===== src/rtl/rom_fetch.sv =====
// rom_fetch: Hack CPU instruction-fetch front end.
// Sequences CPU boot after the ROM loader is ready, issues ROM reads over a
// valid/ready handshake, absorbs the one-cycle SPRAM read latency and returns
// words through a 2-entry response FIFO with flush and out-of-range tagging.
module rom_fetch #(
  parameter int unsigned BOOT_DELAY = 4
) (
  input  logic        clk,
  input  logic        reset_n,
  input  logic        rom_ready,
  output logic [13:0] rom_address,
  input  logic [15:0] rom_data,
  input  logic        req_valid,
  input  logic [14:0] req_addr,
  output logic        req_ready,
  output logic        resp_valid,
  output logic [15:0] resp_data,
  output logic        resp_fault,
  input  logic        resp_ready,
  input  logic        flush,
  output logic        cpu_reset,
  output logic        boot_done
);

  typedef enum logic [1:0] {
    BOOT_WAIT,
    BOOT_DLY,
    RUN
  } state_t;

  localparam logic [3:0] LP_DLY_LAST = 4'(BOOT_DELAY - 1);

  state_t      r_state;
  logic [3:0]  r_cnt;
  logic        r_cpu_reset;
  logic        r_boot_done;

  logic [13:0] r_rom_addr;
  logic        r_inflight;
  logic        r_tag_fault;

  logic [15:0] r_fifo_data  [2];
  logic        r_fifo_fault [2];
  logic        r_wr_ptr;
  logic        r_rd_ptr;
  logic [1:0]  r_count;

  logic        w_run;
  logic        w_pop;
  logic        w_push;
  logic        w_accept;
  logic        w_clear;
  logic [2:0]  w_credit;

  // Handshake, credit and ROM address steering
  always_comb begin
    w_run       = (r_state == RUN);
    resp_valid  = (r_count != 2'd0);
    resp_data   = r_fifo_data[r_rd_ptr];
    resp_fault  = r_fifo_fault[r_rd_ptr];
    w_pop       = resp_valid && resp_ready;
    // Slots already committed (queued + in flight) after this cycle's pop;
    // a pop implies r_count >= 1, so this never underflows.
    w_credit    = {1'b0, r_count} + {2'b00, r_inflight} - {2'b00, w_pop};
    req_ready   = w_run && !flush && (w_credit < 3'd2);
    w_accept    = req_valid && req_ready;
    rom_address = w_accept ? req_addr[13:0] : r_rom_addr;
    // Flush and ROM loss both discard queued and in-flight fetches.
    w_clear     = w_run && (flush || !rom_ready);
    w_push      = r_inflight && !w_clear;
    cpu_reset   = r_cpu_reset;
    boot_done   = r_boot_done;
  end

  // Boot sequencer: wait for ROM, settle delay, then release the CPU
  always_ff @(posedge clk or negedge reset_n) begin
    if (!reset_n) begin
      r_state     <= BOOT_WAIT;
      r_cnt       <= '0;
      r_cpu_reset <= 1'b1;
      r_boot_done <= 1'b0;
    end else begin
      case (r_state)
        BOOT_WAIT: begin
          if (rom_ready) begin
            r_state <= BOOT_DLY;
            r_cnt   <= '0;
          end
        end
        BOOT_DLY: begin
          if (!rom_ready) begin
            r_state <= BOOT_WAIT;
            r_cnt   <= '0;
          end else if (r_cnt == LP_DLY_LAST) begin
            r_state     <= RUN;
            r_cnt       <= '0;
            r_cpu_reset <= 1'b0;
            r_boot_done <= 1'b1;
          end else begin
            r_cnt <= r_cnt + 4'd1;
          end
        end
        RUN: begin
          if (!rom_ready) begin
            r_state     <= BOOT_WAIT;
            r_cpu_reset <= 1'b1;
            r_boot_done <= 1'b0;
          end
        end
        default: begin
          r_state     <= BOOT_WAIT;
          r_cnt       <= '0;
          r_cpu_reset <= 1'b1;
          r_boot_done <= 1'b0;
        end
      endcase
    end
  end

  // Fetch pipeline: in-flight tag, latency absorption and response FIFO
  always_ff @(posedge clk or negedge reset_n) begin
    if (!reset_n) begin
      r_rom_addr  <= '0;
      r_inflight  <= 1'b0;
      r_tag_fault <= 1'b0;
      r_wr_ptr    <= 1'b0;
      r_rd_ptr    <= 1'b0;
      r_count     <= '0;
      for (int unsigned i = 0; i < 2; i++) begin
        r_fifo_data[i]  <= '0;
        r_fifo_fault[i] <= 1'b0;
      end
    end else begin
      if (w_accept) begin
        r_rom_addr <= req_addr[13:0];
      end
      if (w_clear) begin
        r_inflight  <= 1'b0;
        r_tag_fault <= 1'b0;
        r_wr_ptr    <= 1'b0;
        r_rd_ptr    <= 1'b0;
        r_count     <= '0;
      end else begin
        r_inflight <= w_accept;
        if (w_accept) begin
          r_tag_fault <= req_addr[14];
        end
        if (w_push) begin
          r_fifo_data[r_wr_ptr]  <= r_tag_fault ? '0 : rom_data;
          r_fifo_fault[r_wr_ptr] <= r_tag_fault;
          r_wr_ptr               <= ~r_wr_ptr;
        end
        if (w_pop) begin
          r_rd_ptr <= ~r_rd_ptr;
        end
        r_count <= r_count + {1'b0, w_push} - {1'b0, w_pop};
      end
    end
  end

  a_fifo_no_overflow: assert property (
    @(posedge clk) disable iff (!reset_n) w_push |-> (r_count != 2'd2)
  );

endmodule


===== config.mk =====
export PLATFORM = ihp-sg13g2
export DESIGN_NAME = rom_fetch
export DESIGN_NICKNAME = d
export VERILOG_FILES = /design/src/rtl/rom_fetch.sv
export SDC_FILE = /design/constraint.sdc
export NUM_CORES = 1
export LEC_CHECK = 0
export BUFFER_PORTS_ARGS = -buffer_cell sg13g2_buf_2
export CAP_MARGIN = 20
export CORE_ASPECT_RATIO = 1.25
export CORE_UTILIZATION = 55
export DETAILED_ROUTE_END_ITERATION = 12
export GPL_TIMING_DRIVEN = 0
export PLACE_DENSITY_LB_ADDON = 0.3
export SLEW_MARGIN = 20
export SYNTH_ARGS = -nofsm -noshare
export SYNTH_HDL_FRONTEND = slang
export SYNTH_SLANG_ARGS = --single-unit

===== constraint.sdc =====
create_clock -name clk -period 2 [get_ports clk]
set_input_delay 0.1 -clock clk [delete_from_list [all_inputs] [get_ports clk]]
set_output_delay 0.1 -clock clk [all_outputs]
set_load 0.1 [all_outputs]

==> impl_metrics.tcl, run 1 <==
set metrics [dict create \
    grt_antenna_before_repair 0 \
    path_cells "buf_1, nand2b_2, nor2_1, nand4_1, buf_4, buf_4, buf_2, mux2_1, buf_8" \
    first_global_vias 2183 \
    pwr_density_cell_nw_per_um2 460 \
    required_ns 1.90 \
    core_area_um2 9090 \
    cts.sinks 62 \
    clockBufferDepth 2 \
    yosys.area.top_type "dfrbpq_1" \
    outcome "complete, but fails checks" \
    die_h_um 143 \
    rows 28 \
    wl_mm 9.36 \
    ys_warn_count 1 \
    clk_latency_ns 0.33 \
    viasPerCell 5.86 \
    ys_seq_area_frac 0.593 \
    drt-pass1-iter-count 4 \
    clk_pin_slew_ns 0.03 \
    start_util 0.563 \
    grt_max_degree 17 \
    fmax_ghz 0.548 \
    critPathKind "reg2out" \
    min_period_ns 1.82 \
    numCtsBuffers 17 \
    rsz0062_at_grt "false" \
    endpoint_kind "output port" \
    drive_gt1_frac 0.307 \
    total_power_mw 3.09 \
    hpwl_mm 6.67 \
    yosysUniqueCellTypes 29 \
    leakage_nw 211 \
    worst_setup_path_start_kind "flop" \
    drtIter0Drc 120 \
    synth_area_leaders "dfrbpq_1 (59%), mux2_1 (21%), nor2b_1 (3.9%)" \
    crit_arrival_ns 1.72 \
    die_w_um 121 \
    synth_ff_type "dfrbpq_1" \
    die_area_um2 17300 \
    drc 0 \
    cts-root-buf "buf_4" \
    tightest_slew_ns 0.424 \
    syn_inst 216 \
    gp_congestion 0.533 \
    holdWs_ns 0.0332 \
    grt_pass1_wl_mm 14.7 \
    io_buffers 71 \
    fin_nets 379 \
    tapCellCount 0 \
    synth_top_cells_by_count "dfrbpq_1 (62), mux2_1 (60), nor2b_1 (22)" \
    setup_violations 0 \
    max-cap-violations 0 \
    metal4_length_um 107 \
    route.metal3.wl_mm 4.03 \
    period_share 0.912 \
    fin_skew_ns 0.00215 \
    wl_metal2_mm 5.22 \
    antennaDiodeCount 0 \
    ys_ff_latch 62 \
    design.portCount 72 \
    avgSynthCellArea_um2 23.7 \
    hold_path.class "in2reg" \
    fin_tns_setup_ns 0 \
    cp_max_fo 8 \
    wl_per_cell_um 27.4 \
    ant_nets 0 \
    grt_util_all_layers 0.0799 \
    critPathSlowestCell "mux2_1" \
    syn-cell-area_um2 5120 \
    slew_violations 0 \
    vias 2004 \
    cts_tree "done" \
    synth.most_common_cell "dfrbpq_1" \
    cpMostUsedCell "buf_4" \
    max_stage_delay_ns 0.19 \
    violations "fanout limit" \
    vdd_ir_drop_max_uv 8370 \
    finalHoldViolations 0 \
    syn_to_final_growth_pct 30.9 \
    grt_overflow 0 \
    synth_top_area_frac 0.593 \
    htreeDepth 4 \
    fanout_violations 1 \
    max_slew_margin 0.831 \
    syn_nets 253 \
]
-- cells by family after synthesis --
family / count (synthesis) / share of synthesized area
buffers and inverters: 14 / 0.0280
AND/OR/NAND/NOR: 55 / 0.102
flip-flops: 62 / 0.593
XOR/XNOR: 4 / 0.0113
AO/OA/AOI/OAI: 14 / 0.0266
multiplexers: 67 / 0.240
-- critical path, delay by kind of cell, from the launching register on --
family                 cells  cell delay [ns]
flip-flops                 1             0.18
multiplexers               1             0.19
buffers and inverters      5             0.61
AND/OR/NAND/NOR            3             0.41
-- timing repair --
action,in CTS,in global routing
setup endpoints to repair,4,8
setup buffers,0,0
hold endpoints to repair,17,0
gates resized for setup,4,14
gates cloned,0,0
hold buffers,17,0
-- metal layers --
layer / vias up / part of all wire / GRT usage
Metal1: 1059 / - / -
Metal2: 923 / 0.56 / 0.213
Metal3: 22 / 0.43 / 0.117
Metal4: 0 / 0.011 / 0
Metal5: - / 0 / 0
-- stage by stage --
step / utilization / worst slack (ns) / cell area [um2] / std cells
finish: 0.738 / 0.177 / 6710 / 342
global route: 0.738 / 0.00515 / 6710 / 342
CTS: 0.727 / 0.000545 / 6610 / 342
detailed placement: 0.649 / 0.205 / 5910 / 306
global placement: 0.634 / 0.625 / 5770 / 287
floorplan: - / 0.569 / 5120 / 216
-- flip-flops by register name (all words and copies together) (netlist names) --
| register | flops |
|---|---|
| boot_done | 1 |
| cpu_reset | 1 |
| r_cnt | 4 |
| r_count | 2 |
| r_fifo_data | 32 |
| r_fifo_fault | 2 |
| r_inflight | 1 |
| r_rd_ptr | 1 |
| r_rom_addr | 14 |
| r_state | 2 |
| r_tag_fault | 1 |
| r_wr_ptr | 1 |
-- layout by cell type, fill, tap and decap left out --
| master | count |
|---|---|
| and3_1 | 1 |
| nor4_1 | 1 |
| nor3_2 | 1 |
| buf_8 | 26 |
| buf_1 | 22 |
| nand2_1 | 8 |
| buf_2 | 64 |
| mux2_1 | 60 |
| nand2b_1 | 2 |
| inv_2 | 1 |
| dfrbpq_1 | 62 |
| buf_4 | 4 |
| or2_1 | 1 |
| nand2b_2 | 1 |
| o21ai_1 | 10 |
| nand3_1 | 2 |
| a21oi_2 | 1 |
| nand3b_1 | 5 |
| nand4_1 | 2 |
| and4_1 | 1 |
| mux2_2 | 7 |
| xnor2_1 | 2 |
| a21oi_1 | 2 |
| xor2_1 | 2 |
| inv_1 | 6 |
| nor2_1 | 5 |
| and2_1 | 3 |
| a21o_1 | 1 |
| dlygate4sd3_1 | 17 |
| nor2b_1 | 22 |
-- where the power goes --
group	internal, mW	switching, mW	total, mW
clock	0.604	0.330	0.934
sequential	1.75	0.0171	1.76
combinational	0.151	0.239	0.391
total	2.50	0.586	3.09
-- worst paths after layout --
kind                         startpoint         endpoint  slack (ns)  depth (start not counted)
hold reg to reg               boot_done        boot_done        0.29                          2
setup / recovery             r_state[0]  rom_address[10]        0.18                          9
hold / removal             req_addr[14]      r_tag_fault        0.03                          3
setup reg to reg             r_state[0]  r_fifo_data[22]        0.20                          8
min in group asynchronous       reset_n   r_fifo_data[7]        0.13                          2
max in group asynchronous       reset_n  r_fifo_data[15]        1.31                          4
-- area by class of cell --
| cell class | count | area (um2) |
|---|---|---|
| plain buffers | 9 | 120 |
| clock buffers | 17 | 392 |
| clock inverters | 2 | 10.9 |
| fillers | 364 | 2380 |
| inverters | 5 | 29.0 |
| multi-input cells | 140 | 1940 |
| flip-flops and latches | 62 | 3040 |
| repair buffers | 107 | 1180 |
Note: power is estimated with default switching activity, not from simulation.
==> inputs of run 2 (changes only) <==
--- a/config.mk
+++ b/config.mk
@@ -8,10 +8,10 @@
 export BUFFER_PORTS_ARGS = -buffer_cell sg13g2_buf_2
 export CAP_MARGIN = 20
 export CORE_ASPECT_RATIO = 1.25
-export CORE_UTILIZATION = 55
+export CORE_UTILIZATION = 58
 export DETAILED_ROUTE_END_ITERATION = 12
 export GPL_TIMING_DRIVEN = 0
-export PLACE_DENSITY_LB_ADDON = 0.3
+export PLACE_DENSITY = 0.94
 export SLEW_MARGIN = 20
 export SYNTH_ARGS = -nofsm -noshare
 export SYNTH_HDL_FRONTEND = slang
==> impl_metrics.tcl, run 2 (synthesis gave the netlist of run 1 again) <==
set metrics [dict create \
    antennaDiodeCount 0 \
    max_stage_delay_ns 0.18 \
    die_w_um 119 \
    drive_gt1_frac 0.307 \
    fin_tns_setup_ns 0 \
    p_clk_frac 0.301 \
    fin_skew_ns 0.00277 \
    clockBufferDepth 2 \
    crit_path_end "rom_address[4]" \
    crit_arrival_ns 1.77 \
    reg_top3 "r_fifo_data x32, r_rom_addr x14, r_cnt x4" \
    wl_mm 9.51 \
    die_area_um2 16700 \
    hpwl_mm 7.05 \
    reg2reg_to "r_fifo_data[20]" \
    leakage_nw 177 \
    min_period_ns 1.87 \
    path_cells "buf_1, nand2b_2, nor2_1, nand4_1, buf_2, buf_4, buf_2, mux2_1, buf_4" \
    layout_common_cells "buf_2 (65), dfrbpq_1 (62), mux2_1 (60), buf_1 (23), nor2b_1 (22)" \
    swShare 0.189 \
    post-place-ws_ns 0.218 \
    p_switching_mw 0.580 \
    cts-root-buf "buf_4" \
    grt_util_all_layers 0.0835 \
    vias 1954 \
    wl_per_cell_um 27.8 \
    r2r_setup_slack_ns 0.22 \
    max-cap-violations 0 \
    tapCellCount 0 \
    clk_latency_ns 0.32 \
    numCtsBuffers 17 \
    grt_pass1_wl_mm 15.0 \
    worst_setup_path_start_kind "flop" \
    cp_max_fo 8 \
    first_global_vias 2183 \
    fanout_violations 1 \
    fmax_ghz 0.534 \
    grt_overflow 0 \
    htreeDepth 4 \
    drtIter0Drc 83 \
    design.portCount 72 \
    period_share 0.936 \
    finalWorstSetupSlack_ns 0.128 \
    nFillCells 322 \
    tightest_slew_ns 0.425 \
    grt_antenna_before_repair 0 \
    wl_metal2_mm 5.39 \
    slew_violations 0 \
    critPathKind "reg2out" \
    drt-pass1-iter-count 4 \
    r2r-start "r_state[0]" \
    grt_max_degree 17 \
    viasPerCell 5.71 \
    rsz0062_at_grt "false" \
    regMostFlops "r_fifo_data" \
    die_h_um 140 \
    ant_nets 0 \
    finalHoldViolations 0 \
    route.metal3.wl_mm 3.92 \
    ff2ff_path_depth 8 \
    p_int_mw 2.50 \
    rows 27 \
    path_depth 9 \
    violations "fanout limit" \
    seq_power_share 0.574 \
    setup_violations 0 \
    holdWs_ns 0.0112 \
    largest_register_ffs 32 \
    io_buffers 71 \
    cts.sinks 62 \
    outcome "complete, but fails checks" \
    vdd_ir_drop_max_uv 2690 \
    clk_pin_slew_ns 0.03 \
    core_area_um2 8520 \
    critPathSlowestCell "dfrbpq_1" \
    hold_path.class "in2reg" \
    endpoint_kind "output port" \
    cts_tree "done" \
    final_common_cell "buf_2" \
    critPathTopFamily "buffers and inverters" \
    gp_congestion 0.554 \
    drc 0 \
    required_ns 1.90 \
    pwr_density_cell_nw_per_um2 463 \
    metal4_length_um 205 \
    syn_to_final_growth_pct 29.6 \
    cp_num_buf_inv 5 \
    power_frac_comb 0.125 \
    fin_nets 379 \
    max_slew_margin 0.830 \
    start_util 0.601 \
    postCtsSetupRepairBufs 0 \
    cp-startpoint "r_state[0]" \
]
==> run 2: worst min path at each step <==
stage	slack, ns	from	depth (start not counted)	end
6_report	0.01	flush	4	r_wr_ptr
5_1_grt	0.008	flush	4	r_wr_ptr
3_5_place_dp	0.29	boot_done	2	boot_done
2_1_floorplan	0.19	rom_ready	1	r_state[1]
3_3_place_gp	0.29	cpu_reset	2	cpu_reset
4_1_cts	0.01	flush	4	r_wr_ptr
==> run 2: power by group through the flow <==
stage / combinational (mW) / sequential [mW] / clock, mW
after floorplan: 0.260 / 1.80 / 0
after global placement: 0.341 / 1.78 / 0
after detailed placement: 0.361 / 1.78 / 0
after CTS: 0.381 / 1.76 / 0.936
after global routing: 0.408 / 1.77 / 0.997
final: 0.384 / 1.76 / 0.927
==> run 2: through the flow <==
step            util  power, mW  instances  area (um2)
2_1_floorplan      -       2.06        216        5120
3_3_place_gp   0.677       2.12        287        5770
3_5_place_dp   0.694       2.14        307        5910
4_1_cts        0.772       3.08        342        6580
5_1_grt        0.779       3.17        342        6640
6_report       0.779       3.08        342        6640
==> run 2: what timing repair did <==
action | 4_1_cts | 5_1_grt
hold endpoints to repair | 16 | 0
resized for setup | 0 | 11
setup endpoints to repair | 0 | 8
hold buffers | 16 | 0
==> run 2: worst reg2reg max path, stage by stage (launching register included) <==
cell	delay [ns]
dfrbpq_1	0.18
buf_1	0.16
nand2b_2	0.15
a21oi_2	0.04
buf_1	0.15
nor3_2	0.37
buf_8	0.18
buf_1	0.22
mux2_1	0.22
==> run 2: cell type report <==
cell class                      instances  area [um2]  area share
Buffer                                  9         114      0.0172
Clock buffer                           17         392      0.0590
Clock inverter                          2        10.9     0.00164
Inverter                                5        29.0     0.00437
Multi-Input combinational cell        140        1940       0.293
Sequential cell                        62        3040       0.457
Timing Repair Buffer                  107        1110       0.168
==> run 2: metal layers <==
layer,global-route usage,part of all wire,vias to the layer above
Metal5,0,0,-
Metal4,0.000283,0.022,0
Metal3,0.123,0.41,38
Metal2,0.222,0.57,858
Metal1,-,-,1058
==> inputs of run 3 (changes only) <==
--- a/config.mk
+++ b/config.mk
@@ -5,13 +5,15 @@
 export SDC_FILE = /design/constraint.sdc
 export NUM_CORES = 1
 export LEC_CHECK = 0
+export ABC_AREA = 1
 export BUFFER_PORTS_ARGS = -buffer_cell sg13g2_buf_2
 export CAP_MARGIN = 20
 export CORE_ASPECT_RATIO = 1.25
 export CORE_UTILIZATION = 58
 export DETAILED_ROUTE_END_ITERATION = 12
 export GPL_TIMING_DRIVEN = 0
-export PLACE_DENSITY = 0.94
+export PLACE_DENSITY = 0.93
+export SKIP_LAST_GASP = 1
 export SLEW_MARGIN = 20
 export SYNTH_ARGS = -nofsm -noshare
 export SYNTH_HDL_FRONTEND = slang
==> impl_metrics.tcl, run 3 <==
set metrics [dict create \
    max_stage_delay_ns 0.26 \
    final_common_cell "buf_2" \
    rsz0062_at_grt "false" \
    synth.most_common_cell "o21ai_1" \
    fmax_ghz 0.540 \
    hold_buffers 31 \
    drive_gt1_frac 0.235 \
    fanout_violations 1 \
    grt_antenna_before_repair 0 \
    path_cells "nand3_1, o21ai_1, nand2_1, nand3_1, buf_4, buf_8, buf_1, nand2_1, o21ai_1, buf_2" \
    cp_max_fo 8 \
    fin_tns_setup_ns 0 \
    syn_to_final_growth_pct 32.2 \
    finalHoldViolations 0 \
    tapCellCount 0 \
    leakage_nw 186 \
    drt-pass1-iter-count 4 \
    first_global_vias 2904 \
    drc 0 \
    required_ns 1.90 \
    grt_overflow 0 \
    cts.sinks 62 \
    yosysUniqueCellTypes 25 \
    syn_inst 335 \
    worst_setup_path_start_kind "flop" \
    synth_area_leaders "dfrbpq_1 (56%), o21ai_1 (12%), nand2_1 (6.9%)" \
    grt_max_degree 17 \
    die_h_um 143 \
    hpwl_mm 8.69 \
    critPathKind "reg2out" \
    regMostFlops "r_fifo_data" \
    htreeDepth 4 \
    endpoint_kind "output port" \
    core_area_um2 9040 \
    wl_per_cell_um 26.0 \
    yosys.area.top_type "dfrbpq_1" \
    nFillCells 347 \
    reg_top3 "r_fifo_data x32, r_rom_addr x14, r_cnt x4" \
    wl_metal2_mm 6.68 \
    postCtsSetupRepairBufs 0 \
    pwr_density_cell_nw_per_um2 552 \
    rows 28 \
    ys_ff_latch 62 \
    cts-resized-gates 0 \
    vdd_ir_drop_max_uv 3940 \
    cts-root-buf "buf_4" \
    final_cells 481 \
    syn-cell-area_um2 5380 \
    vias 2851 \
    clk_latency_ns 0.33 \
    synth_top_area_frac 0.565 \
    grt_pass1_wl_mm 19.8 \
    synth_ff_type "dfrbpq_1" \
    ys_warn_count 1 \
    grt_util_all_layers 0.107 \
    violations "fanout limit" \
    cts_tree "done" \
    gp_congestion 0.531 \
    period_share 0.926 \
    start_util 0.595 \
    min_period_ns 1.85 \
    tightest_slew_ns 0.256 \
    dp.cells 431 \
    crit_arrival_ns 1.75 \
    max-cap-violations 0 \
    largest_register_ffs 32 \
    ys_seq_area_frac 0.565 \
    layout_common_cells "buf_2 (72), o21ai_1 (69), dfrbpq_1 (62), inv_1 (58), nand2_1 (51)" \
    critPathTopFamily "buffers and inverters" \
    setup_violations 0 \
    fin_nets 518 \
    wl_mm 12.5 \
    critPathSlowestCell "buf_2" \
    clockBufferDepth 2 \
    io_buffers 71 \
    die_area_um2 17300 \
    antennaDiodeCount 0 \
    hold_path.class "in2reg" \
    viasPerCell 5.93 \
    slew_violations 0 \
    ant_nets 0 \
    top_layer_used "Metal4" \
    design.portCount 72 \
    outcome "complete, but fails checks" \
    avgSynthCellArea_um2 16.1 \
    drtIter0Drc 225 \
    fin_skew_ns 0.00242 \
    max_slew_margin 0.898 \
    route.metal3.wl_mm 4.94 \
    numCtsBuffers 17 \
    die_w_um 121 \
    clk_pin_slew_ns 0.03 \
    syn_nets 372 \
    synth_top_cells_by_count "o21ai_1 (69), dfrbpq_1 (62), inv_1 (56)" \
    cp_num_buf_inv 4 \
    metal4_length_um 889 \
]
run 3: cell count changes after synthesis, sizes merged, moves of 5 or more:
cell / before / now
mux2: 67 / 1
nand2: 8 / 56
nor2b: 22 / 5
nand3b: 5 / 0
o21ai: 10 / 69
inv: 5 / 60
nand3: 2 / 37
buf: 9 / 18
run 3: path summary, 6_finish.rpt:
check	to	slack [ns]	depth (start not counted)	start
max reg2reg	r_rom_addr[13]	0.68	9	r_count[1]
min reg2reg	r_cnt[3]	0.29	1	r_cnt[3]
max	rom_address[13]	0.15	10	r_count[1]
max in group asynchronous	r_fifo_data[14]	1.33	4	reset_n
min in group asynchronous	r_fifo_data[6]	0.09	2	reset_n
min	r_tag_fault	0.04	4	req_valid
run 3: layout make-up:
type | count | area (um2) | share of cell area
flip-flops and latches | 62 | 3040 | 0.427
multi-input cells | 195 | 1710 | 0.240
repair buffers | 127 | 1330 | 0.187
clock buffers | 17 | 392 | 0.0551
inverters | 60 | 345 | 0.0485
plain buffers | 18 | 292 | 0.0411
clock inverters | 2 | 10.9 | 0.00153
run 3: through the flow:
stage | hold WS, ns | area, um2 | setup slack [ns] | util | power (mW)
floorplan | 0.197 | 5380 | 0.180 | - | 2.66
global placement | 0.273 | 6020 | 0.794 | 0.666 | 2.89
detailed placement | 0.280 | 6210 | 0.534 | 0.686 | 2.94
CTS | 0.0285 | 7110 | 0.178 | 0.787 | 3.92
global route | 0.0439 | 7110 | 0.00863 | 0.787 | 4.06
finish | 0.0384 | 7110 | 0.147 | 0.787 | 3.93
run 3: worst register-to-register path, stage by stage (launching register included):
cell and delay (ns):
dfrbpq_1 0.24, nand3_1 0.16, o21ai_1 0.07, nand2_1 0.09
nand3_1 0.06, buf_4 0.11, buf_8 0.07, buf_1 0.17
nand2_1 0.10, o21ai_1 0.09
run 3: cell families after synthesis:
logic type	after synthesis	synth area share
buffers and inverters	78	0.118
DFF	62	0.565
muxes	1	0.00337
AOI/OAI and AO/OA	78	0.134
and+or+nand+nor	115	0.177
xor gates and xnor gates	1	0.00270
run 3: routing by layer:
metal,global-route usage,vias to the layer above
Metal1,-,1419
Metal2,0.293,1294
Metal3,0.146,138
Metal4,0.00464,0
Metal5,0,-
run 3: power breakdown:
group / internal, mW / switching [mW]
sequential: 1.69 / 0.0299
combinational: 0.285 / 0.973
clock: 0.604 / 0.344
total: 2.58 / 1.35
